Note: the PDK is modified. The flow below ran on IHP SG13G2 with a modified .lib file, in which the cells' delays, pin capacitances and power were randomly rescaled. The results are therefore not those of the original IHP SG13G2. The other PDK files (.lef, .gds, wire RC) are unchanged.

--- config.mk ---
export PLATFORM = ihp-sg13g2
export DESIGN_NAME = seq_rec_trig
export DESIGN_NICKNAME = d
export VERILOG_FILES = /design/src/rtl/seq_rec_trig.sv
export SDC_FILE = /design/constraint.sdc
export NUM_CORES = 1
export LEC_CHECK = 0
export BUFFER_PORTS_ARGS = -buffer_cell sg13g2_buf_2
export CELL_PAD_IN_SITES_DETAIL_PLACEMENT = 1
export CELL_PAD_IN_SITES_GLOBAL_PLACEMENT = 1
export CORE_MARGIN = 20
export CORE_UTILIZATION = 36
export CTS_BUF_LIST = sg13g2_buf_8
export DETAILED_ROUTE_END_ITERATION = 10
export GPL_TIMING_DRIVEN = 1
export LIB_FILES = /design/modified/sg13g2_stdcell_typ_1p20V_25C.lib
export MAX_ROUTING_LAYER = Metal4
export PLACE_DENSITY = 0.65
export REMOVE_ABC_BUFFERS = 1
export SKIP_LAST_GASP = 1
export SYNTH_ARGS = -nofsm -noshare
export SYNTH_HDL_FRONTEND = slang
export SYNTH_SLANG_ARGS = --single-unit
--- constraint.sdc ---
create_clock -name SEQ_CLK -period 2.35 [get_ports SEQ_CLK]
set_input_delay 0 -clock SEQ_CLK [delete_from_list [all_inputs] [get_ports SEQ_CLK]]
set_output_delay 0 -clock SEQ_CLK [all_outputs]
set_load 0.05 [all_outputs]
--- src/rtl/seq_rec_trig.sv ---
// Pattern-match trigger for the sequence recorder: watches a masked compare on the
// sampled stream and emits a one-cycle start pulse after a match count and delay.
module seq_rec_trig #(
    parameter int IN_BITS  = 8,
    parameter int CNT_BITS = 16
) (
    input  logic                SEQ_CLK,
    input  logic                RST_N,
    input  logic [IN_BITS-1:0]  SEQ_IN,
    input  logic                ARM,
    input  logic                ABORT,
    input  logic [IN_BITS-1:0]  TRIG_MASK,
    input  logic [IN_BITS-1:0]  TRIG_VALUE,
    input  logic                TRIG_EDGE,
    input  logic                TRIG_CONT,
    input  logic [CNT_BITS-1:0] TRIG_COUNT,
    input  logic [CNT_BITS-1:0] TRIG_DELAY,
    output logic [IN_BITS-1:0]  SEQ_OUT,
    output logic                SEQ_EXT_START,
    output logic                ARMED,
    output logic [CNT_BITS-1:0] FIRE_CNT
);

    typedef enum logic [1:0] {
        ST_IDLE  = 2'd0,
        ST_ARMED = 2'd1,
        ST_DELAY = 2'd2
    } state_t;

    localparam logic [CNT_BITS-1:0] CNT_ZERO = {CNT_BITS{1'b0}};
    localparam logic [CNT_BITS-1:0] CNT_ONE  = {{(CNT_BITS-1){1'b0}}, 1'b1};
    localparam logic [CNT_BITS-1:0] CNT_ALL  = {CNT_BITS{1'b1}};

    state_t              state_r;
    logic [IN_BITS-1:0]  in_q_r;
    logic [IN_BITS-1:0]  mid_r;
    logic [IN_BITS-1:0]  out_r;
    logic                prev_hit_r;
    logic [CNT_BITS-1:0] mcnt_r;
    logic [CNT_BITS-1:0] dcnt_r;
    logic [CNT_BITS-1:0] fire_cnt_r;
    logic                start_r;
    logic                armed_r;

    logic                hit_s;
    logic                qual_s;
    logic [CNT_BITS:0]   need_s;
    logic [CNT_BITS:0]   mnext_s;
    logic                count_done_s;
    logic                delay_zero_s;
    logic                delay_done_s;

    // Match decode on the first pipeline stage; a zero count behaves as one.
    always_comb begin
        hit_s        = (((in_q_r ^ TRIG_VALUE) & TRIG_MASK) == {IN_BITS{1'b0}});
        qual_s       = hit_s & (~TRIG_EDGE | ~prev_hit_r);
        need_s       = (TRIG_COUNT == CNT_ZERO) ? {1'b0, CNT_ONE} : {1'b0, TRIG_COUNT};
        mnext_s      = {1'b0, mcnt_r} + {1'b0, CNT_ONE};
        count_done_s = (mnext_s >= need_s);
        delay_zero_s = (TRIG_DELAY == CNT_ZERO);
        delay_done_s = (dcnt_r == (TRIG_DELAY - CNT_ONE));
    end

    // Three-stage data pipeline; prev_hit resets high so no edge is seen straight out of reset.
    always_ff @(posedge SEQ_CLK or negedge RST_N) begin
        if (!RST_N) begin
            in_q_r     <= {IN_BITS{1'b0}};
            mid_r      <= {IN_BITS{1'b0}};
            out_r      <= {IN_BITS{1'b0}};
            prev_hit_r <= 1'b1;
        end else begin
            in_q_r     <= SEQ_IN;
            mid_r      <= in_q_r;
            out_r      <= mid_r;
            prev_hit_r <= hit_s;
        end
    end

    // Trigger FSM with registered pulse, armed flag and fire counter.
    always_ff @(posedge SEQ_CLK or negedge RST_N) begin
        if (!RST_N) begin
            state_r    <= ST_IDLE;
            mcnt_r     <= CNT_ZERO;
            dcnt_r     <= CNT_ZERO;
            fire_cnt_r <= CNT_ZERO;
            start_r    <= 1'b0;
            armed_r    <= 1'b0;
        end else begin
            start_r <= 1'b0;
            if (ABORT) begin
                state_r <= ST_IDLE;
                armed_r <= 1'b0;
            end else if (ARM) begin
                state_r <= ST_ARMED;
                mcnt_r  <= CNT_ZERO;
                armed_r <= 1'b1;
            end else begin
                case (state_r)
                    ST_IDLE: begin
                        armed_r <= 1'b0;
                    end
                    ST_ARMED: begin
                        // A match coinciding with the previous pulse is not counted.
                        if (qual_s && !start_r) begin
                            if (count_done_s && !delay_zero_s) begin
                                state_r <= ST_DELAY;
                                dcnt_r  <= CNT_ZERO;
                            end else if (count_done_s) begin
                                start_r    <= 1'b1;
                                fire_cnt_r <= fire_cnt_r + CNT_ONE;
                                mcnt_r     <= CNT_ZERO;
                                state_r    <= TRIG_CONT ? ST_ARMED : ST_IDLE;
                                armed_r    <= TRIG_CONT;
                            end else begin
                                mcnt_r <= (mcnt_r == CNT_ALL) ? mcnt_r : mcnt_r + CNT_ONE;
                            end
                        end
                    end
                    ST_DELAY: begin
                        dcnt_r <= dcnt_r + CNT_ONE;
                        if (delay_done_s) begin
                            start_r    <= 1'b1;
                            fire_cnt_r <= fire_cnt_r + CNT_ONE;
                            mcnt_r     <= CNT_ZERO;
                            state_r    <= TRIG_CONT ? ST_ARMED : ST_IDLE;
                            armed_r    <= TRIG_CONT;
                        end
                    end
                    default: begin
                        state_r <= ST_IDLE;
                        armed_r <= 1'b0;
                    end
                endcase
            end
        end
    end

    assign SEQ_OUT       = out_r;
    assign SEQ_EXT_START = start_r;
    assign ARMED         = armed_r;
    assign FIRE_CNT      = fire_cnt_r;

endmodule

--- ihp-sg13g2_excerpts/config.mk ---
# Some lines of ihp-sg13g2/config.mk
# The design's config.mk overrides what is set with ?=.
export DONT_USE_CELLS += \
sg13g2_lgcp_1 \
sg13g2_sighold \
sg13g2_slgcp_1 \
sg13g2_dfrbp_2
export IO_PLACER_V ?= Metal2
export IO_PLACER_H ?= Metal3
export CORE_MARGIN ?= 17.5
export PLACE_DENSITY ?= 0.65
export MIN_ROUTING_LAYER    ?= Metal2
export MAX_ROUTING_LAYER    ?= Metal5
--- ihp-sg13g2_excerpts/tech.lef ---
# Some lines of ihp-sg13g2/lef/sg13g2_tech.lef
LAYER Metal1
  TYPE ROUTING ;
  DIRECTION HORIZONTAL ;
  PITCH 0.42 ;
  WIDTH 0.16 ;
END Metal1
LAYER Metal2
  TYPE ROUTING ;
  DIRECTION VERTICAL ;
  PITCH 0.48 ;
  WIDTH 0.20 ;
END Metal2
LAYER Metal3
  TYPE ROUTING ;
  DIRECTION HORIZONTAL ;
  PITCH 0.42 ;
  WIDTH 0.20 ;
END Metal3
LAYER Metal4
  TYPE ROUTING ;
  DIRECTION VERTICAL ;
  PITCH 0.48 ;
  WIDTH 0.20 ;
END Metal4
LAYER Metal5
  TYPE ROUTING ;
  DIRECTION HORIZONTAL ;
  PITCH 0.42 ;
  WIDTH 0.20 ;
END Metal5
# Some lines of ihp-sg13g2/lef/sg13g2_stdcell.lef
SITE CoreSite
  CLASS CORE ;
  SIZE 0.48 BY 3.78 ;
END CoreSite
--- ihp-sg13g2_excerpts/setRC.tcl ---
# Some lines of ihp-sg13g2/setRC.tcl
# kohm/um and pF/um, for estimates until the routed wires are extracted.
set_layer_rc -layer Metal2 -resistance 2.53519E-03 -capacitance 1.69121E-04
set_layer_rc -layer Metal3 -resistance 1.54329E-03 -capacitance 1.82832E-04
set_layer_rc -layer Metal4 -resistance 6.31424E-04 -capacitance 1.66454E-04
set_layer_rc -layer Metal5 -resistance 6.84051E-04 -capacitance 8.57431E-05
set_wire_rc -signal -resistance 2.07259E-03 -capacitance 1.73072E-04
set_wire_rc -clock -resistance 2.48603E-03 -capacitance 1.44812E-04
--- ihp-sg13g2_excerpts/modified/cells.lib ---
/* modified .lib: these are not the original PDK's values */
/* Excerpt of the modified library that the flow read. It holds, for a selection of cell families,
   the type with the most total area after synthesis of run 1. Some cells of the worst setup path
   after layout of run 1 are included. Delay tables are given for some arcs of that path, cut to the
   rows and columns near its slews and loads. Where several tables fit an arc's edges, the slowest
   sets its delay; tables that set no delay on this path are left out. The other tables are samples,
   cut to their first index points. Other cells, attributes and tables are omitted. */
/* /design/modified/sg13g2_stdcell_typ_1p20V_25C.lib (modified) */
library (sg13g2_stdcell_typ_1p20V_25C) {
  delay_model : table_lookup;
  capacitive_load_unit (1,pf);
  leakage_power_unit : "1pW";
  time_unit : "1ns";
  voltage_unit : "1V";
  nom_voltage : 1.2;
  power_lut_template (POWER_7x7ds1) {
    variable_1 : input_transition_time;
    variable_2 : total_output_net_capacitance;
  }
  lu_table_template (TIMING_DELAY_7x7ds1) {
    variable_1 : input_net_transition;
    variable_2 : total_output_net_capacitance;
  }
  power_lut_template (passive_POWER_7x1ds1) {
    variable_1 : input_transition_time;
  }
  cell (sg13g2_a21oi_1) {
    area : 9.072;
    cell_leakage_power : 72.1205;
    pin (Y) {
      direction : "output";
      function : "!((A1*A2)+B1)";
      internal_power () {
        related_pin : "B1";
        rise_power (POWER_7x7ds1) {
          index_1 ("0.0186, 0.0966, 0.174");
          index_2 ("0.001, 0.0234, 0.039");
          values ( \
            "0.00275597, 0.00330585, 0.00325512", \
            "0.00268293, 0.00300001, 0.00305904", \
            "0.00287217, 0.00290594, 0.00297906" \
          );
        }
      }
    }
    pin (A1) {
      direction : "input";
      capacitance : 0.00349615;
    }
    pin (A2) {
      direction : "input";
      capacitance : 0.00353741;
    }
    pin (B1) {
      direction : "input";
      capacitance : 0.00333882;
    }
  }
  cell (sg13g2_a221oi_1) {
    area : 14.5152;
    pin (Y) {
      direction : "output";
      function : "!((A1*A2)+(B1*B2)+C1)";
      timing () {
        related_pin : "B2";
        timing_sense : negative_unate;
        timing_type : combinational;
        when : "(A1 * !A2 * B1 * !C1)";
        cell_fall (TIMING_DELAY_7x7ds1) {
          index_1 ("0.0966, 0.174, 0.3294");
          index_2 ("0.001, 0.0234");
          values ( \
            "0.0608052, 0.138411", \
            "0.076323, 0.163192", \
            "0.0983242, 0.204237" \
          );
        }
      }
    }
    pin (A1) {
      direction : "input";
      capacitance : 0.0034412;
    }
    pin (A2) {
      direction : "input";
      capacitance : 0.00348287;
    }
    pin (B1) {
      direction : "input";
      capacitance : 0.00339245;
    }
    pin (B2) {
      direction : "input";
      capacitance : 0.00350388;
    }
    pin (C1) {
      direction : "input";
      capacitance : 0.00331284;
    }
  }
  cell (sg13g2_and2_1) {
    area : 9.072;
    cell_leakage_power : 148.619;
    pin (X) {
      direction : "output";
      function : "(A*B)";
      timing () {
        related_pin : "A";
        timing_sense : positive_unate;
        timing_type : combinational;
        cell_rise (TIMING_DELAY_7x7ds1) {
          index_1 ("0.0186, 0.0966, 0.174");
          index_2 ("0.001, 0.0234");
          values ( \
            "0.0576788, 0.117521", \
            "0.0856839, 0.146373", \
            "0.104062, 0.16547" \
          );
        }
      }
    }
    pin (A) {
      direction : "input";
      capacitance : 0.00254256;
    }
    pin (B) {
      direction : "input";
      capacitance : 0.00253612;
    }
  }
  cell (sg13g2_buf_1) {
    area : 7.2576;
    cell_leakage_power : 140.103;
    pin (X) {
      direction : "output";
      function : "A";
      timing () {
        related_pin : "A";
        timing_sense : positive_unate;
        timing_type : combinational;
        cell_fall (TIMING_DELAY_7x7ds1) {
          index_1 ("0.0186, 0.0966, 0.174");
          index_2 ("0.039, 0.0648");
          values ( \
            "0.0970863, 0.136114", \
            "0.120418, 0.159477", \
            "0.134995, 0.174158" \
          );
        }
      }
    }
    pin (A) {
      direction : "input";
      capacitance : 0.00262553;
    }
  }
  cell (sg13g2_dfrbpq_1) {
    area : 48.9888;
    cell_leakage_power : 444.149;
    pin (Q) {
      direction : "output";
      function : "IQ";
      timing () {
        related_pin : "CLK";
        timing_sense : non_unate;
        timing_type : rising_edge;
        cell_rise (TIMING_DELAY_7x7ds1) {
          index_1 ("0.0186, 0.0966, 0.174");
          index_2 ("0.0234, 0.039, 0.0648");
          values ( \
            "0.168383, 0.201303, 0.255924", \
            "0.197374, 0.230382, 0.284731", \
            "0.21679, 0.24979, 0.304131" \
          );
        }
      }
    }
    pin (CLK) {
      direction : "input";
      capacitance : 0.00310204;
      internal_power () {
        rise_power (passive_POWER_7x1ds1) {
          index_1 ("0.0186, 0.0966");
          values ( \
            "0.0143608, 0.0138587" \
          );
        }
      }
    }
    pin (D) {
      direction : "input";
      capacitance : 0.00158997;
    }
    pin (RESET_B) {
      direction : "input";
      capacitance : 0.00569706;
    }
    ff (IQ,IQN) {
      clear : "RESET_B'";
      clocked_on : "CLK";
      next_state : "D";
    }
  }
  cell (sg13g2_inv_1) {
    area : 5.4432;
    cell_leakage_power : 81.2741;
    pin (Y) {
      direction : "output";
      function : "!(A)";
      timing () {
        related_pin : "A";
        timing_sense : negative_unate;
        timing_type : combinational;
        cell_rise (TIMING_DELAY_7x7ds1) {
          index_1 ("0.0186, 0.0966");
          index_2 ("0.001, 0.0234");
          values ( \
            "0.0176856, 0.0730113", \
            "0.0342567, 0.109546" \
          );
        }
      }
    }
    pin (A) {
      direction : "input";
      capacitance : 0.00369901;
    }
  }
  cell (sg13g2_mux2_1) {
    area : 18.144;
    cell_leakage_power : 209.388;
    pin (X) {
      direction : "output";
      function : "(!S*A0)+(S*A1)";
      timing () {
        related_pin : "A0";
        timing_sense : positive_unate;
        timing_type : combinational;
        cell_rise (TIMING_DELAY_7x7ds1) {
          index_1 ("0.0186, 0.0966, 0.174");
          index_2 ("0.001, 0.0234, 0.039");
          values ( \
            "0.0521009, 0.0986729, 0.127947", \
            "0.0755211, 0.122313, 0.15165", \
            "0.0914583, 0.138839, 0.16827" \
          );
        }
      }
    }
    pin (A0) {
      direction : "input";
      capacitance : 0.00369813;
    }
    pin (A1) {
      direction : "input";
      capacitance : 0.00383653;
    }
    pin (S) {
      direction : "input";
      capacitance : 0.00671691;
    }
  }
  cell (sg13g2_nand4_1) {
    area : 10.8864;
    cell_leakage_power : 86.9932;
    pin (Y) {
      direction : "output";
      function : "!(A*B*C*D)";
      timing () {
        related_pin : "B";
        timing_sense : negative_unate;
        timing_type : combinational;
        cell_fall (TIMING_DELAY_7x7ds1) {
          index_1 ("0.0966, 0.174");
          index_2 ("0.001, 0.0234");
          values ( \
            "0.0699152, 0.202482", \
            "0.0831859, 0.224348" \
          );
        }
      }
    }
    pin (A) {
      direction : "input";
      capacitance : 0.00312942;
    }
    pin (B) {
      direction : "input";
      capacitance : 0.00328127;
    }
    pin (C) {
      direction : "input";
      capacitance : 0.00330169;
    }
    pin (D) {
      direction : "input";
      capacitance : 0.00326928;
    }
  }
  cell (sg13g2_nor2_1) {
    area : 7.2576;
    cell_leakage_power : 76.2896;
    pin (Y) {
      direction : "output";
      function : "!(A+B)";
    }
    pin (A) {
      direction : "input";
      capacitance : 0.00386166;
    }
    pin (B) {
      direction : "input";
      capacitance : 0.00370721;
    }
  }
  cell (sg13g2_nor3_2) {
    area : 16.3296;
    pin (Y) {
      direction : "output";
      function : "!(A+B+C)";
      timing () {
        related_pin : "C";
        timing_sense : negative_unate;
        timing_type : combinational;
        cell_rise (TIMING_DELAY_7x7ds1) {
          index_1 ("0.0186, 0.0966");
          index_2 ("0.001, 0.0468");
          values ( \
            "0.0555575, 0.304231", \
            "0.0834329, 0.339407" \
          );
        }
      }
    }
    pin (A) {
      direction : "input";
      capacitance : 0.00731481;
    }
    pin (B) {
      direction : "input";
      capacitance : 0.00730479;
    }
    pin (C) {
      direction : "input";
      capacitance : 0.00707625;
    }
  }
  cell (sg13g2_o21ai_1) {
    area : 9.072;
    cell_leakage_power : 122.841;
    pin (Y) {
      direction : "output";
      function : "!((A1+A2)*B1)";
      timing () {
        related_pin : "A1";
        timing_sense : negative_unate;
        timing_type : combinational;
        cell_rise (TIMING_DELAY_7x7ds1) {
          index_1 ("0.0186, 0.0966");
          index_2 ("0.001, 0.0234, 0.039");
          values ( \
            "0.0481259, 0.161011, 0.238308", \
            "0.0686508, 0.184343, 0.261844" \
          );
        }
      }
      internal_power () {
        related_pin : "B1";
        rise_power (POWER_7x7ds1) {
          index_1 ("0.0186, 0.0966, 0.174");
          index_2 ("0.001, 0.0234, 0.039");
          values ( \
            "0.00179519, 0.00233957, 0.00233149", \
            "0.00163261, 0.00208938, 0.00213069", \
            "0.00178979, 0.00193604, 0.00208058" \
          );
        }
      }
    }
    pin (A1) {
      direction : "input";
      capacitance : 0.00343898;
    }
    pin (A2) {
      direction : "input";
      capacitance : 0.00340741;
    }
    pin (B1) {
      direction : "input";
      capacitance : 0.00327382;
    }
  }
  cell (sg13g2_or3_1) {
    area : 12.7008;
    cell_leakage_power : 147.527;
    pin (X) {
      direction : "output";
      function : "(A+B+C)";
      timing () {
        related_pin : "A";
        timing_sense : positive_unate;
        timing_type : combinational;
        cell_fall (TIMING_DELAY_7x7ds1) {
          index_1 ("0.0186, 0.0966");
          index_2 ("0.001, 0.0234");
          values ( \
            "0.119668, 0.187118", \
            "0.143976, 0.211565" \
          );
        }
      }
    }
    pin (A) {
      direction : "input";
      capacitance : 0.00246452;
    }
    pin (B) {
      direction : "input";
      capacitance : 0.00240125;
    }
    pin (C) {
      direction : "input";
      capacitance : 0.00228293;
    }
  }
  cell (sg13g2_xnor2_1) {
    area : 14.5152;
    cell_leakage_power : 208.401;
    pin (Y) {
      direction : "output";
      function : "!(A^B)";
      timing () {
        related_pin : "A";
        timing_sense : non_unate;
        timing_type : combinational;
        cell_rise (TIMING_DELAY_7x7ds1) {
          index_1 ("0.0186, 0.0966, 0.174");
          index_2 ("0.001, 0.0234");
          values ( \
            "0.0565719, 0.193872", \
            "0.0852153, 0.227326", \
            "0.103009, 0.256222" \
          );
        }
      }
    }
    pin (A) {
      direction : "input";
      capacitance : 0.00539692;
    }
    pin (B) {
      direction : "input";
      capacitance : 0.00488478;
    }
  }
}
# results with the modified .lib
Word-level counts from Yosys, hierarchy flattened. Index checks and enable logic that the tools add are counted. W data, S select, Z words.

$add $sub $neg: 5. $lt $le $gt $ge: 1. Eq/ne operators: 19. Mux-type cells: 38. Bitwise operators: 8. Reductions and logical operators: 15.

Operator list (number): $mux W16 (13); $pmux W16 S2 (3); $add A16 B1 Y16 const B (3); $logic_not A16 Y1 (2); $ne A4 B4 Y1 const B (5); $add A16 B1 Y17 const B (1); $ge A17 B16 Y1 (1); $eq A16 B16 Y1 (1); $eq A16 B16 Y1 const B (1); $sub A16 B1 Y16 const B (1); $mux W1 (13); $mux W2 (6); $ne A3 B3 Y1 const B (4); $ne A2 B2 Y1 const B (5); $and A8 B8 Y8 (1); $logic_not A8 Y1 (1); $reduce_and A4 Y1 (2); $xor A8 B8 Y8 (1); $reduce_and A7 Y1 (1); $pmux W2 S3 (1); $reduce_and A6 Y1 (1); $ne A5 B5 Y1 const B (1); $reduce_and A5 Y1 (1); $not A1 Y1 (4); 10 further kinds (13).

Flip-flop bits (word level): 77. Bits of input ports: 62. Output and inout bits: 26. Word-level logic and storage cells: 96.

Depth between registers and ports, before layout. Gate-level depths: netlist of run 1.

Depth in word-level cells: 9. Mapped depth: 15. Depth with buffers taken out: 10.

Least setup slack after synthesis of run 1. No wires, ideal clock.

Path kind: flip-flop to flip-flop. From: register mcnt_r[2]. To: register fire_cnt_r[10], in the netlist FIRE_CNT[10]. Setup time: 97 ps. Data arrival time: 1777 ps. Data required time: 2253 ps. Setup slack: 476 ps. Stages on the path, launching flop included: 13. Buffers on the path: 2. Clock period less this slack: 1874 ps. Cell sequence: dfrbpq_1 buf_4 nand4_1 buf_2 nor4_2 mux2_1 a22oi_1 or3_1 nor3_1 a221oi_1 nor4_2 nand4_1 xnor2_1.

Word-level cells in the longest chain between the ends: 5.

Ends and longest elaborated chain: start, declared (line 39) `logic [CNT_BITS-1:0] mcnt_r;`; start signal, assigned (line 115) `mcnt_r <= (mcnt_r == CNT_ALL) ? mcnt_r : mcnt_r + CNT_ONE;`; $add A16 B1 Y17 (*) (line 58) `mnext_s = {1'b0, mcnt_r} + {1'b0, CNT_ONE};`; $ge A17 B16 Y1 (*) (line 59) `count_done_s = (mnext_s >= need_s);`; $logic_and A1 B1 Y1 (line 105) `if (count_done_s && !delay_zero_s) begin`; $ne A2 B2 Y1 (no source line); $reduce_and A7 Y1 (no source line) (*); end signal, assigned (line 110) `fire_cnt_r <= fire_cnt_r + CNT_ONE;`; end signal, assigned (line 123) `fire_cnt_r <= fire_cnt_r + CNT_ONE;`; end, declared (line 41) `logic [CNT_BITS-1:0] fire_cnt_r;`.

Mark *: on every way between the ends. The rest lies on a longest branch, timed or not. A chain may end at the register's enable or synchronous reset.

Worst setup path after layout of run 1.
From: register mcnt_r[0]. To: register mcnt_r[10].

Word-level cells in the longest chain between the ends: 7.

Ends and longest elaborated chain: $add A16 B1 Y17 / $add A16 B1 Y16 (equally long branches) (line 58, 115); $ge A17 B16 Y1 / $mux W16 (equally long branches) (line 59, 115); $mux W16 (line 108) `end else if (count_done_s) begin`; $mux W16 (line 105); $mux W16 (line 104) `if (qual_s && !start_r) begin`; $pmux W16 S2 (line 98) `case (state_r)`; $mux W16 (line 93) `end else if (ARM) begin`.

Several ways; a longest one is shown, not always the timed one. The select of a mux whose other input is x is not followed.

Use of the excerpt's cells after synthesis of run 1.
Instances and area: dfrbpq_1 (number 77, area 3772.1 µm²); a21oi_1 (number 48, area 435.5 µm²); o21ai_1 (number 46, area 417.3 µm²); xnor2_1 (number 24, area 348.4 µm²); nor2_1 (number 36, area 261.3 µm²); nand4_1 (number 22, area 239.5 µm²); inv_1 (number 38, area 206.8 µm²); and2_1 (number 18, area 163.3 µm²); a221oi_1 (number 10, area 145.2 µm²); buf_1 (number 18, area 130.6 µm²); mux2_1 (number 7, area 127.0 µm²); or3_1 (number 6, area 76.2 µm²); nor3_2 (number 4, area 65.3 µm²); other types (19) (number 196, area 2074.5 µm²); all cells (number 550, area 8463.0 µm²).

Slew, load and delay along the final worst setup path of run 1. Extracted parasitics: loads include the wires, and delays are computed at the effective capacitance, not at the whole load.

Path kind: flip-flop to flip-flop. Launch clock arrival: 0.1512 ns.

Arc by arc: dfrbpq_1 (pins CLK to Q, edges rise to rise, wire delay to the input 0.0000 ns, input transition 0.0192 ns, load capacitance 0.0368 pF, cell delay 0.1964 ns, output arrival 0.3476 ns); nand4_1 (pins B to Y, edges rise to fall, wire delay to the input 0.0006 ns, input transition 0.1173 ns, load capacitance 0.0036 pF, cell delay 0.0894 ns, output arrival 0.4376 ns); buf_1 (pins A to X, edges fall to fall, wire delay to the input 0.0000 ns, input transition 0.0627 ns, load capacitance 0.0553 pF, cell delay 0.1334 ns, output arrival 0.5711 ns); buf_1 (pins A to X, edges fall to fall, wire delay to the input 0.0010 ns, input transition 0.1193 ns, load capacitance 0.0457 pF, cell delay 0.1342 ns, output arrival 0.7063 ns); nor2_1 (pins A to Y, edges fall to rise, wire delay to the input 0.0012 ns, input transition 0.0997 ns, load capacitance 0.0081 pF, cell delay 0.1325 ns, output arrival 0.8400 ns); buf_1 (pins A to X, edges rise to rise, wire delay to the input 0.0000 ns, input transition 0.1162 ns, load capacitance 0.0309 pF, cell delay 0.1192 ns, output arrival 0.9592 ns); a21oi_1 (pins B1 to Y, edges rise to fall, wire delay to the input 0.0003 ns, input transition 0.0896 ns, load capacitance 0.0092 pF, cell delay 0.0527 ns, output arrival 1.0122 ns); a221oi_1 (pins B2 to Y, edges fall to rise, wire delay to the input 0.0000 ns, input transition 0.0575 ns, load capacitance 0.0049 pF, cell delay 0.1192 ns, output arrival 1.1314 ns); a221oi_1 (pins B2 to Y, edges rise to fall, wire delay to the input 0.0000 ns, input transition 0.0986 ns, load capacitance 0.0066 pF, cell delay 0.0808 ns, output arrival 1.2122 ns); or3_1 (pins A to X, edges fall to fall, wire delay to the input 0.0001 ns, input transition 0.0672 ns, load capacitance 0.0230 pF, cell delay 0.2005 ns, output arrival 1.4128 ns); a21oi_1 (pins A1 to Y, edges fall to rise, wire delay to the input 0.0009 ns, input transition 0.0844 ns, load capacitance 0.0279 pF, cell delay 0.1761 ns, output arrival 1.5898 ns); nor4_1 (pins D to Y, edges rise to fall, wire delay to the input 0.0002 ns, input transition 0.1897 ns, load capacitance 0.0083 pF, cell delay 0.1179 ns, output arrival 1.7078 ns); nor3_2 (pins C to Y, edges fall to rise, wire delay to the input 0.0001 ns, input transition 0.0883 ns, load capacitance 0.0039 pF, cell delay 0.0965 ns, output arrival 1.8044 ns); buf_1 (pins A to X, edges rise to rise, wire delay to the input 0.0000 ns, input transition 0.0856 ns, load capacitance 0.0380 pF, cell delay 0.1255 ns, output arrival 1.9300 ns); buf_1 (pins A to X, edges rise to rise, wire delay to the input 0.0003 ns, input transition 0.1091 ns, load capacitance 0.0329 pF, cell delay 0.1216 ns, output arrival 2.0519 ns); a22oi_1 (pins B2 to Y, edges rise to fall, wire delay to the input 0.0001 ns, input transition 0.0951 ns, load capacitance 0.0050 pF, cell delay 0.0601 ns, output arrival 2.1121 ns).

Data arrival time: 2.1122 ns. Data required time: 2.4051 ns. Setup slack: 0.2929 ns.

# results with the modified .lib
==> run metrics, run 1 <==
slowest cell on the critical path sg13g2_dfrbpq_1; maximum frequency from static timing analysis 486.1 MHz; fill cell count 1597; HPWL after detailed placement 15490 um; HP Class in2async; initial cell density of the core between 30% and 40%; final estimated routing congestion in global placement 0.6785; # port buffers 87; area taken by flip-flops and latches 3772 sq um; clock-pin slew of the registers on the worst-case setup and hold paths 0.02 ns; final antenna-violating net count 0; number of setup violations in the final report 0; aggregate global routing overflow 0; final critical-path share of the clock period between 80 and 90%; Critical Path Start Type register; Peak VDD IR 3.740 mV; number of nets in the final layout 735; DRT iter0 DRCs ~230; die area 37380 sq um; RSZ-0062 raised after global routing false; pin count of the biggest net entering global routing 17; number of warnings issued by yosys 1; critical path data arrival time 2.11 ns; total negative setup slack 0 ns; clock insertion delay at the later pin of the skew report about 0.15 ns; detailed-route wire length about 19000 um; relative area change from synthesis to final layout 16.10%; worst setup path category reg2reg; commonest non-fill, non-tap cell in the layout sg13g2_buf_2; Multi-input gate area 4233 sq um; combinational cell fraction of total power between 10% and 20%; clock sink count 77; layout cell share with drive strength beyond 1 17.36%; maximum level of the CTS H-tree 4; part of the power in the clock network 18.6%; flip-flop cell with the highest count after synthesis sg13g2_dfrbpq_1; leakage power summed over all cells 828.1 nW; status finished, violations left; DRT Pass-1 Iters 4; worst clock skew 0.004552 ns; per-instance average area after synthesis 15.39 sq um; Least-Margin Pin Slew between 0.4 and 0.5 ns; pins over their fanout limit 1; die boundary height 193.3 um; clock tree from TritonCTS done; CTS resizes 0; worst-case clock buffer depth 2; power density over cell area roughly 450 nW/um^2; cell internal pwr 3.384 mW; commonest non-fill, non-tap cells in the layout 88 x sg13g2_buf_2, 77 x sg13g2_dfrbpq_1, 48 x sg13g2_a21oi_1; global-route usage over all layers slightly below 10%; delay contributed by the slowest stage of the critical path 0.20 ns; switching power total 1.052 mW; violations in the final reports max-fanout violations; count of mapped cells out of synthesis 550; global-route wire length before repair 30770 um; min cycle time layout 2.057 ns; power share of the sequential group 63.2%; via/cell ratio 6.369; Worst Setup End Kind register; post-placement cell count 646; most frequent CP cell sg13g2_buf_1; antenna violations before repair 0; Die X between 150 and 200 um; switching power as a share of total power 23.71%; number of tapcells 0; total standard cell area after synthesis 8464 sq um; max cap viols 0; worst-case headroom to the max-slew limit 82.94%; count of final max-slew check failures 0; highest net fanout along the worst path 8; # diodes 0; Core Footprint 22570 sq um; Distinct cells, synth 32; DRC errors left 0; Top-Level Pins 88; critical path, cell by cell nand4_1 > buf_1 > buf_1 > nor2_1 > buf_1 > a21oi_1 > a221oi_1 > a221oi_1 > or3_1 > a21oi_1 > nor4_1 > nor3_2 > buf_1 > buf_1 > a22oi_1; worst endpoint required time 2.41 ns; cell row count 39; sequential fraction of the synthesis area 44.57%; vias post-DR 4293; post-synthesis sequential element count between 70 and 80; number of buffers inserted during clock tree synthesis 17; number of non-filler instances in the completed layout 674; clock tree root driver cell sg13g2_buf_8; vias in the first global route 4664; wire length per cell after detailed routing 28.75 um; final number of hold-violating endpoints 0
cell families after synthesis:
logic type      Yosys count  share of synthesized area [%]
buf+inv                  67                          5.424
mux                       7                          1.501
flops                    77                          44.57
xor+xnor                 42                          7.204
simple gates            217                          24.76
compound gates          140                          16.54
path summary, 6_finish.rpt:
path | cells after the start | slack [ns] | end | startpoint
min in group SEQ_CLK | 3 | 0.01 | prev_hit_r$_DFF_PN1_ | TRIG_MASK[0]
hold reg to reg | 0 | 0.14 | SEQ_OUT[7]$_DFF_PN0_ | mid_r[7]$_DFF_PN0_
max in group asynchronous | 4 | 1.79 | mcnt_r[15]$_DFFE_PN0P_ | RST_N
hold / removal | 1 | 0.01 | mid_r[7]$_DFF_PN0_ | RST_N
setup / recovery | 15 | 0.29 | mcnt_r[10]$_DFFE_PN0P_ | mcnt_r[0]$_DFFE_PN0P_
setup reg to reg | 15 | 0.29 | mcnt_r[10]$_DFFE_PN0P_ | mcnt_r[0]$_DFFE_PN0P_
cells in the mapped netlist, drive strengths merged (5+ instances only):
cell / count / area, sq um
a21o: 5 / 65.32
a21oi: 48 / 435.5
a221oi: 10 / 145.2
a22oi: 31 / 336.3
and2: 18 / 163.3
and3: 5 / 63.50
buf: 29 / 252.2
dfrbpq: 77 / 3772
inv: 38 / 206.8
mux2: 7 / 127.0
nand2: 33 / 246.8
nand2b: 13 / 117.9
nand3: 22 / 199.6
nand4: 22 / 239.5
nor2: 36 / 261.3
nor2b: 11 / 99.79
nor3: 18 / 192.3
nor4: 20 / 272.2
o21ai: 46 / 417.3
or3: 6 / 76.20
xnor2: 24 / 348.4
xor2: 18 / 261.3
timing repair:
item,4_1_cts,5_1_grt
hold endpoints to repair,8,0
hold buffers,8,0
setup buffers,0,0
power by group through the flow:
stage | combinational (mW) | clock, mW | sequential, mW
2_1_floorplan | 0.497 | 0 | 2.82
3_3_place_gp | 0.774 | 0 | 2.81
3_5_place_dp | 0.801 | 0 | 2.82
4_1_cts | 0.810 | 0.849 | 2.80
5_1_grt | 0.896 | 0.896 | 2.82
6_report | 0.808 | 0.826 | 2.80
critical path, delay by kind of cell, from the launching register on:
kind | cells | cell delay (ns)
AO/OA/AOI/OAI | 5 | 0.49
buffers and inverters | 5 | 0.63
flip-flops | 1 | 0.20
AND/OR/NAND/NOR | 5 | 0.64
state kept, by name, indices dropped and copies added, names as in the netlist:
name	cells
ARMED	1
FIRE_CNT	16
SEQ_EXT_START	1
SEQ_OUT	8
dcnt_r	16
in_q_r	8
mcnt_r	16
mid_r	8
prev_hit_r	1
state_r	2
per-layer routing:
metal   up-vias  GRT usage, %  routed length [um]
Metal1     2272             -                   -
Metal2     1988         18.27               11060
Metal3       33         10.73                8210
Metal4        0             0                 105
Metal5        -             -                   0
metrics by stage:
stage	cell area, sq um	setup slack [ns]	power [mW]	hold WS, ns	utilization [%]
finish	9827	0.2929	4.437	0.01077	43.53
CTS	9827	0.2778	4.464	0.005033	43.53
floorplan	8212	0.09615	3.317	0.02449	-
global placement	9279	0.3396	3.586	0.06416	41.11
global route	9827	0.04186	4.616	0.002280	43.53
detailed placement	9279	0.2746	3.616	0.06458	41.11
area by class of cell:
type	count	area share, %
flip-flops and latches	77	38.39
repair buffers	133	12.19
clock buffers	17	4.080
inverters	38	2.105
multi-input cells	406	43.08
clock inverters	3	0.1662
No activity file was read; power rests on OpenSTA's default activity.
==> inputs of run 2 (changes only) <==
--- a/config.mk
+++ b/config.mk
@@ -10,5 +10,5 @@
 export CELL_PAD_IN_SITES_GLOBAL_PLACEMENT = 1
 export CORE_MARGIN = 20
-export CORE_UTILIZATION = 36
+export CORE_UTILIZATION = 46
 export CTS_BUF_LIST = sg13g2_buf_8
 export DETAILED_ROUTE_END_ITERATION = 10
@@ -16,5 +16,5 @@
 export LIB_FILES = /design/modified/sg13g2_stdcell_typ_1p20V_25C.lib
 export MAX_ROUTING_LAYER = Metal4
-export PLACE_DENSITY = 0.65
+export PLACE_DENSITY = 0.81
 export REMOVE_ABC_BUFFERS = 1
 export SKIP_LAST_GASP = 1
==> constraint.sdc (replaced) <==
create_clock -name SEQ_CLK -period 2.35 [get_ports SEQ_CLK]
set_input_delay 0.47 -clock SEQ_CLK [delete_from_list [all_inputs] [get_ports SEQ_CLK]]
set_output_delay 0.47 -clock SEQ_CLK [all_outputs]
set_load 0.05 [all_outputs]
# results with the modified .lib
==> run 2 against run 1 <==
The run still ends with max-fanout violations unresolved. Critical path depth is the same. Maximum frequency shrank 4.0%. Hold slack improved by 0.13 ns. Power up 0.16%. Global-route usage increased by 2.1 points. Flip-flop and latch count did not move. Clock skew rose by 0.0017 ns. Combinational power is 1% higher. Setup slack lost 0.085 ns. Routed wire length up 1.9%. Critical endpoint is now FIRE_CNT[8]$_DFFE_PN0P_. Largest power group unchanged. Highest routed layer unchanged.
==> run metrics, run 2 (synthesized netlist as in run 1, its figures left out) <==
status finished, violations left; violations in the final reports max-fanout violations; initial cell density of the core 47.26% (+9.8 points); count of final max-slew check failures 0 (unchanged); power density over cell area 456.4 nW/um^2 (+1.1%); Top-Level Pins 88 (unchanged); DRC errors left 0 (unchanged); commonest non-fill, non-tap cells in the layout 89 x sg13g2_buf_2, 77 x sg13g2_dfrbpq_1, 48 x sg13g2_a21oi_1; die area 30850 sq um (-17%); Least-Margin Pin Slew 0.3167 ns (-0.1112 ns); post-placement cell area 9312 sq um (+0.35%); clock insertion delay at the later pin of the skew report 0.15 ns (about the same); Pwr Total 4.444 mW (+0.16%); worst endpoint required time 2.40 ns (about the same); final design instance area without fill 9736 sq um (-0.92%); pin count of the biggest net entering global routing 17 (unchanged); clock tree from TritonCTS done; global-route usage over all layers 11.89% (+2.1 points); detailed-route wire length 19740 um (+1.9%); number of nets in the final layout 730 (-0.68%); vias post-DR 4438 (+3.4%); cell row count 35 (-10%); final antenna-violating net count 0 (unchanged); number of tapcells 0 (unchanged); clock tree root driver cell sg13g2_buf_8; final estimated routing congestion in global placement 0.6554 (-3.4%); DRT Pass-1 Iters 4 (unchanged); HP Class reg2reg; layout cell share with drive strength beyond 1 17.79% (+0.43 points); DRT iter0 DRCs 198 (-12%); worst-case headroom to the max-slew limit 87.37% (+4.4 points); wire length per cell after detailed routing 29.51 um (+2.6%); leakage power summed over all cells 515.5 nW (-38%); clock sink count 77 (unchanged); # port buffers 87 (unchanged); Critical Path Start Type input port; Core Footprint 17910 sq um (-21%); pins over their fanout limit 1 (unchanged); highest net fanout along the worst path 8 (unchanged); Peak VDD IR 9.414 mV (+150%); worst-case clock buffer depth 2 (unchanged); aggregate global routing overflow 0 (unchanged); RSZ-0062 raised after global routing false; HPWL after detailed placement 15680 um (+1.2%); die boundary height 175.7 um (-9.1%); relative area change from synthesis to final layout 15.03%; # diodes 0 (unchanged); global-route wire length before repair 30830 um (+0.21%); clock-pin slew of the registers on the worst-case setup and hold paths 0.02 ns (about the same); final critical-path share of the clock period 91.16% (+3.6 points); critical path data arrival time 2.20 ns (+0.09 ns); maximum level of the CTS H-tree 4 (unchanged); min cycle time layout 2.142 ns (+0.08518 ns); via/cell ratio 6.634 (+4.2%); number of setup violations in the final report 0 (unchanged); CTS resizes 0 (unchanged); final number of hold-violating endpoints 0 (unchanged); number of buffers inserted during clock tree synthesis 17 (unchanged); fill cell count 1245 (-22%); commonest non-fill, non-tap cell in the layout sg13g2_buf_2; Min Hold Slack 0.1435 ns (+0.1327 ns); worst setup path category in2reg; vias in the first global route 4560 (-2.2%); Worst Setup End Kind register; worst clock skew 0.006268 ns (+0.001716 ns); max cap viols 0 (unchanged); Die X 175.7 um (-9.1%); maximum frequency from static timing analysis 466.8 MHz (-4.0%); antenna violations before repair 0 (unchanged)
-- run 2: cell type report --
type	instances	area [sq um]	share of cell area [%]
timing repair buffer	128	1107	11.37
inverter	38	206.8	2.124
multi-input combinational	406	4233	43.48
clock buffer	17	401.0	4.119
sequential	77	3772	38.74
clock inverter	3	16.33	0.1677
-- run 2: per-stage QoR --
stage | utilization (%) | worst slack, ns | TNS [ns] | cells
floorplan | - | 0.09615 | 0 | 521
global placement | 52.00 | 0.08083 | 0 | 648
detailed placement | 52.00 | -0.05189 | -0.2668 | 648
CTS | 54.33 | 0.1003 | 0 | 668
global route | 54.37 | 0.05597 | 0 | 669
finish | 54.37 | 0.2077 | 0 | 669
-- run 2: report_power, final --
group	total, mW	switching (mW)	internal [mW]
logic	0.816	0.518	0.298
clock network	0.824	0.375	0.448
registers	2.80	0.169	2.63
-- run 2: worst paths after layout --
path	startpoint	to	slack (ns)	depth (start not counted)
hold reg to reg	mid_r[4]$_DFF_PN0_	SEQ_OUT[4]$_DFF_PN0_	0.14	0
hold / removal	mid_r[4]$_DFF_PN0_	SEQ_OUT[4]$_DFF_PN0_	0.14	0
setup reg to reg	mcnt_r[9]$_DFFE_PN0P_	FIRE_CNT[8]$_DFFE_PN0P_	0.27	12
setup / recovery	TRIG_DELAY[2]	FIRE_CNT[8]$_DFFE_PN0P_	0.21	15
min in group asynchronous	RST_N	in_q_r[4]$_DFF_PN0_	0.47	1
max in group asynchronous	RST_N	mcnt_r[0]$_DFFE_PN0P_	1.34	4
-- run 2: layer usage --
metal | wire (um) | track usage [%]
Metal5 | 0 | -
Metal4 | 465 | 0
Metal3 | 7778 | 11.76
Metal2 | 11500 | 23.95
-- run 2: worst max-delay path, stage by stage --
cell             delay, ns
sg13g2_buf_2          0.06
sg13g2_nor4_2         0.26
sg13g2_buf_1          0.12
sg13g2_nand4_1        0.08
sg13g2_buf_1          0.10
sg13g2_nor3_2         0.13
sg13g2_o21ai_1        0.06
sg13g2_a221oi_1       0.14
sg13g2_a21o_2         0.14
sg13g2_nand2_2        0.06
sg13g2_nor4_2         0.17
sg13g2_buf_1          0.16
sg13g2_buf_1          0.09
sg13g2_nand2_1        0.05
sg13g2_xnor2_1        0.10
-- run 2: timing repair --
item | in CTS | in global routing
hold buffers | 0 | 0
endpoints found under the setup margin | 0 | 9
setup buffers | 0 | 1
==> inputs of run 3 (changes only) <==
- RECOVER_POWER: unset -> 25
# results with the modified .lib
==> run 3 against run 2 <==
The flow still finishes with violations (max-fanout violations). Register-to-register slack about the same. Final cell count stayed put. Maximum frequency barely moved. Non-clock buffer count is the same. Sequential power about the same. Via count hardly changed. Clock skew about the same. Routed wire length about the same. First-iteration DRC count unchanged. Combinational power is essentially flat. Highest routed layer unchanged.
==> run metrics, run 3 (synthesized netlist as in run 1, its figures left out) <==
status finished, violations left; violations in the final reports max-fanout violations; commonest non-fill, non-tap cells in the layout 85 x sg13g2_buf_2, 77 x sg13g2_dfrbpq_1, 48 x sg13g2_a21oi_1; switching power total 1.062 mW (about the same); clock insertion delay at the later pin of the skew report 0.15 ns (about the same); DRT Pass-1 Iters 4 (unchanged); cell row count 35 (unchanged); reg2reg setup slack 0.27 ns (about the same); pins over their fanout limit 1 (unchanged); Pwr Total 4.443 mW (about the same); relative area change from synthesis to final layout 14.94% (about the same); highest net fanout along the worst path 8 (unchanged); number of non-filler instances in the completed layout 669 (unchanged); count of final max-slew check failures 0 (unchanged); HPWL after detailed placement 15680 um (unchanged); Multi-input gate area 4233 sq um (unchanged); r2r startpoint mcnt_r[9]$_DFFE_PN0P_; worst endpoint required time 2.40 ns (about the same); final critical-path share of the clock period 91.12% (about the same); final number of hold-violating endpoints 0 (unchanged); post-placement cell area 9312 sq um (unchanged); start point of the worst hold path mid_r[4]$_DFF_PN0_; global-route wire length before repair 30830 um (unchanged); number of tapcells 0 (unchanged); Min Hold Slack 0.1435 ns (-0.000004000 ns); clock sink count 77 (unchanged); leakage power summed over all cells 515.2 nW (about the same); final design instance area without fill 9729 sq um (about the same); maximum level of the CTS H-tree 4 (unchanged); number of buffers inserted during clock tree synthesis 17 (unchanged); DRT iter0 DRCs 198 (unchanged); Top-Level Pins 88 (unchanged); clock-pin slew of the registers on the worst-case setup and hold paths 0.02 ns (about the same); power share of the sequential group 63.1% (about the same); # diodes 0 (unchanged); Critical Path Start Type input port; wire length per cell after detailed routing 29.49 um (about the same); DRC errors left 0 (unchanged); launching instance or port of the critical path TRIG_DELAY[2]; hold path endpoint SEQ_OUT[4]$_DFF_PN0_; Worst Setup End Kind register; initial cell density of the core 47.26% (unchanged); aggregate global routing overflow 0 (unchanged); global-route usage over all layers 11.89% (unchanged); vias in the first global route 4560 (unchanged); worst setup path category in2reg; number of nets in the final layout 730 (unchanged); # port buffers 87 (unchanged); switching power as a share of total power 23.89% (about the same); part of the power in the clock network 18.5% (about the same); maximum frequency from static timing analysis 467.0 MHz (about the same); area taken by flip-flops and latches 3772 sq um (unchanged); worst-case headroom to the max-slew limit 87.37% (unchanged); worst clock skew 0.006261 ns (-0.000007080 ns); fill cell count 1249 (+0.32%); vias post-DR 4434 (-0.090%); min cycle time layout 2.141 ns (-0.0008390 ns); combinational cell fraction of total power 18.4% (about the same); max cap viols 0 (unchanged); post-placement cell count 648 (unchanged); power density over cell area 456.7 nW/um^2 (about the same); final estimated routing congestion in global placement 0.6554 (unchanged); Die X 175.7 um (unchanged); final antenna-violating net count 0 (unchanged); Util after Layout 54.33% (about the same); critical path data arrival time 2.19 ns (about the same); clock tree from TritonCTS done; Peak VDD IR 9.411 mV (about the same); HP Class reg2reg; clock tree root driver cell sg13g2_buf_8; Core Footprint 17910 sq um (unchanged); RSZ-0062 raised after global routing false; die area 30850 sq um (unchanged); detailed-route wire length 19730 um (about the same); hold depth 0 (unchanged); number of setup violations in the final report 0 (unchanged); cell internal pwr 3.381 mW (about the same); antenna violations before repair 0 (unchanged); commonest non-fill, non-tap cell in the layout sg13g2_buf_2; layout cell share with drive strength beyond 1 17.19% (-0.60 points); worst-case clock buffer depth 2 (unchanged); via/cell ratio 6.628 (about the same); Least-Margin Pin Slew 0.3167 ns (unchanged); endpoint of the most critical register-to-register path FIRE_CNT[8]$_DFFE_PN0P_; die boundary height 175.7 um (unchanged); pin count of the biggest net entering global routing 17 (unchanged); count of cells along the worst register-to-register path 12 (unchanged)
==> run 3: cell count changes in the layout (fill, tap and decap cells not counted) <==
cell          delta
sg13g2_buf_2     -4
sg13g2_buf_1     +4
==> run 3: layout make-up <==
type	count	area share, %
clock buffers	17	4.122
clock inverters	3	0.1678
inverters	38	2.126
multi-input cells	406	43.51
flip-flops and latches	77	38.77
repair buffers	128	11.30
==> run 3: worst max path at each step <==
stage | slack (ns) | to | cells past startpoint
CTS | 0.10 | FIRE_CNT[8]$_DFFE_PN0P_ | 13
detailed placement | -0.05 | FIRE_CNT[8]$_DFFE_PN0P_ | 13
global route | 0.06 | FIRE_CNT[8]$_DFFE_PN0P_ | 13
global placement | 0.08 | FIRE_CNT[8]$_DFFE_PN0P_ | 13
finish | 0.21 | FIRE_CNT[8]$_DFFE_PN0P_ | 15
floorplan | 0.1 | FIRE_CNT[10]$_DFFE_PN0P_ | 10
==> run 3: stage by stage <==
stage	TNS [ns]	setup slack, ns
global route	0	0.05597
finish	0	0.2086
floorplan	0	0.09615
global placement	0	0.08083
detailed placement	-0.2668	-0.05189
CTS	0	0.1003
==> run 3: routing by layer <==
metal / routed length, um / GRT usage (%)
Metal4: 465 / 0
Metal5: 0 / -
Metal2: 11490 / 23.95
Metal3: 7776 / 11.76
==> run 3: what timing repair did <==
item,in CTS,in global routing
endpoints found under the setup margin,0,9
endpoints found under the hold margin,0,0
resized for setup,0,0
setup buffers,0,1
hold buffers,0,0
==> run 3: power groups by stage <==
stage / clock, mW / sequential, mW / combinational, mW
6_report: 0.824 / 2.80 / 0.816
5_1_grt: 0.881 / 2.82 / 0.897
3_3_place_gp: 0 / 2.81 / 0.756
4_1_cts: 0.834 / 2.80 / 0.810
2_1_floorplan: 0 / 2.82 / 0.497
3_5_place_dp: 0 / 2.82 / 0.804
==> run 3: worst max-delay path, cell delays in order <==
cell and delay, ns:
sg13g2_buf_2 0.06, sg13g2_nor4_2 0.26, sg13g2_buf_1 0.12, sg13g2_nand4_1 0.08, sg13g2_buf_1 0.10, sg13g2_nor3_2 0.13, sg13g2_o21ai_1 0.06, sg13g2_a221oi_1 0.14
sg13g2_a21o_2 0.14, sg13g2_nand2_2 0.06, sg13g2_nor4_2 0.17, sg13g2_buf_1 0.16, sg13g2_buf_1 0.09, sg13g2_nand2_1 0.05, sg13g2_xnor2_1 0.10
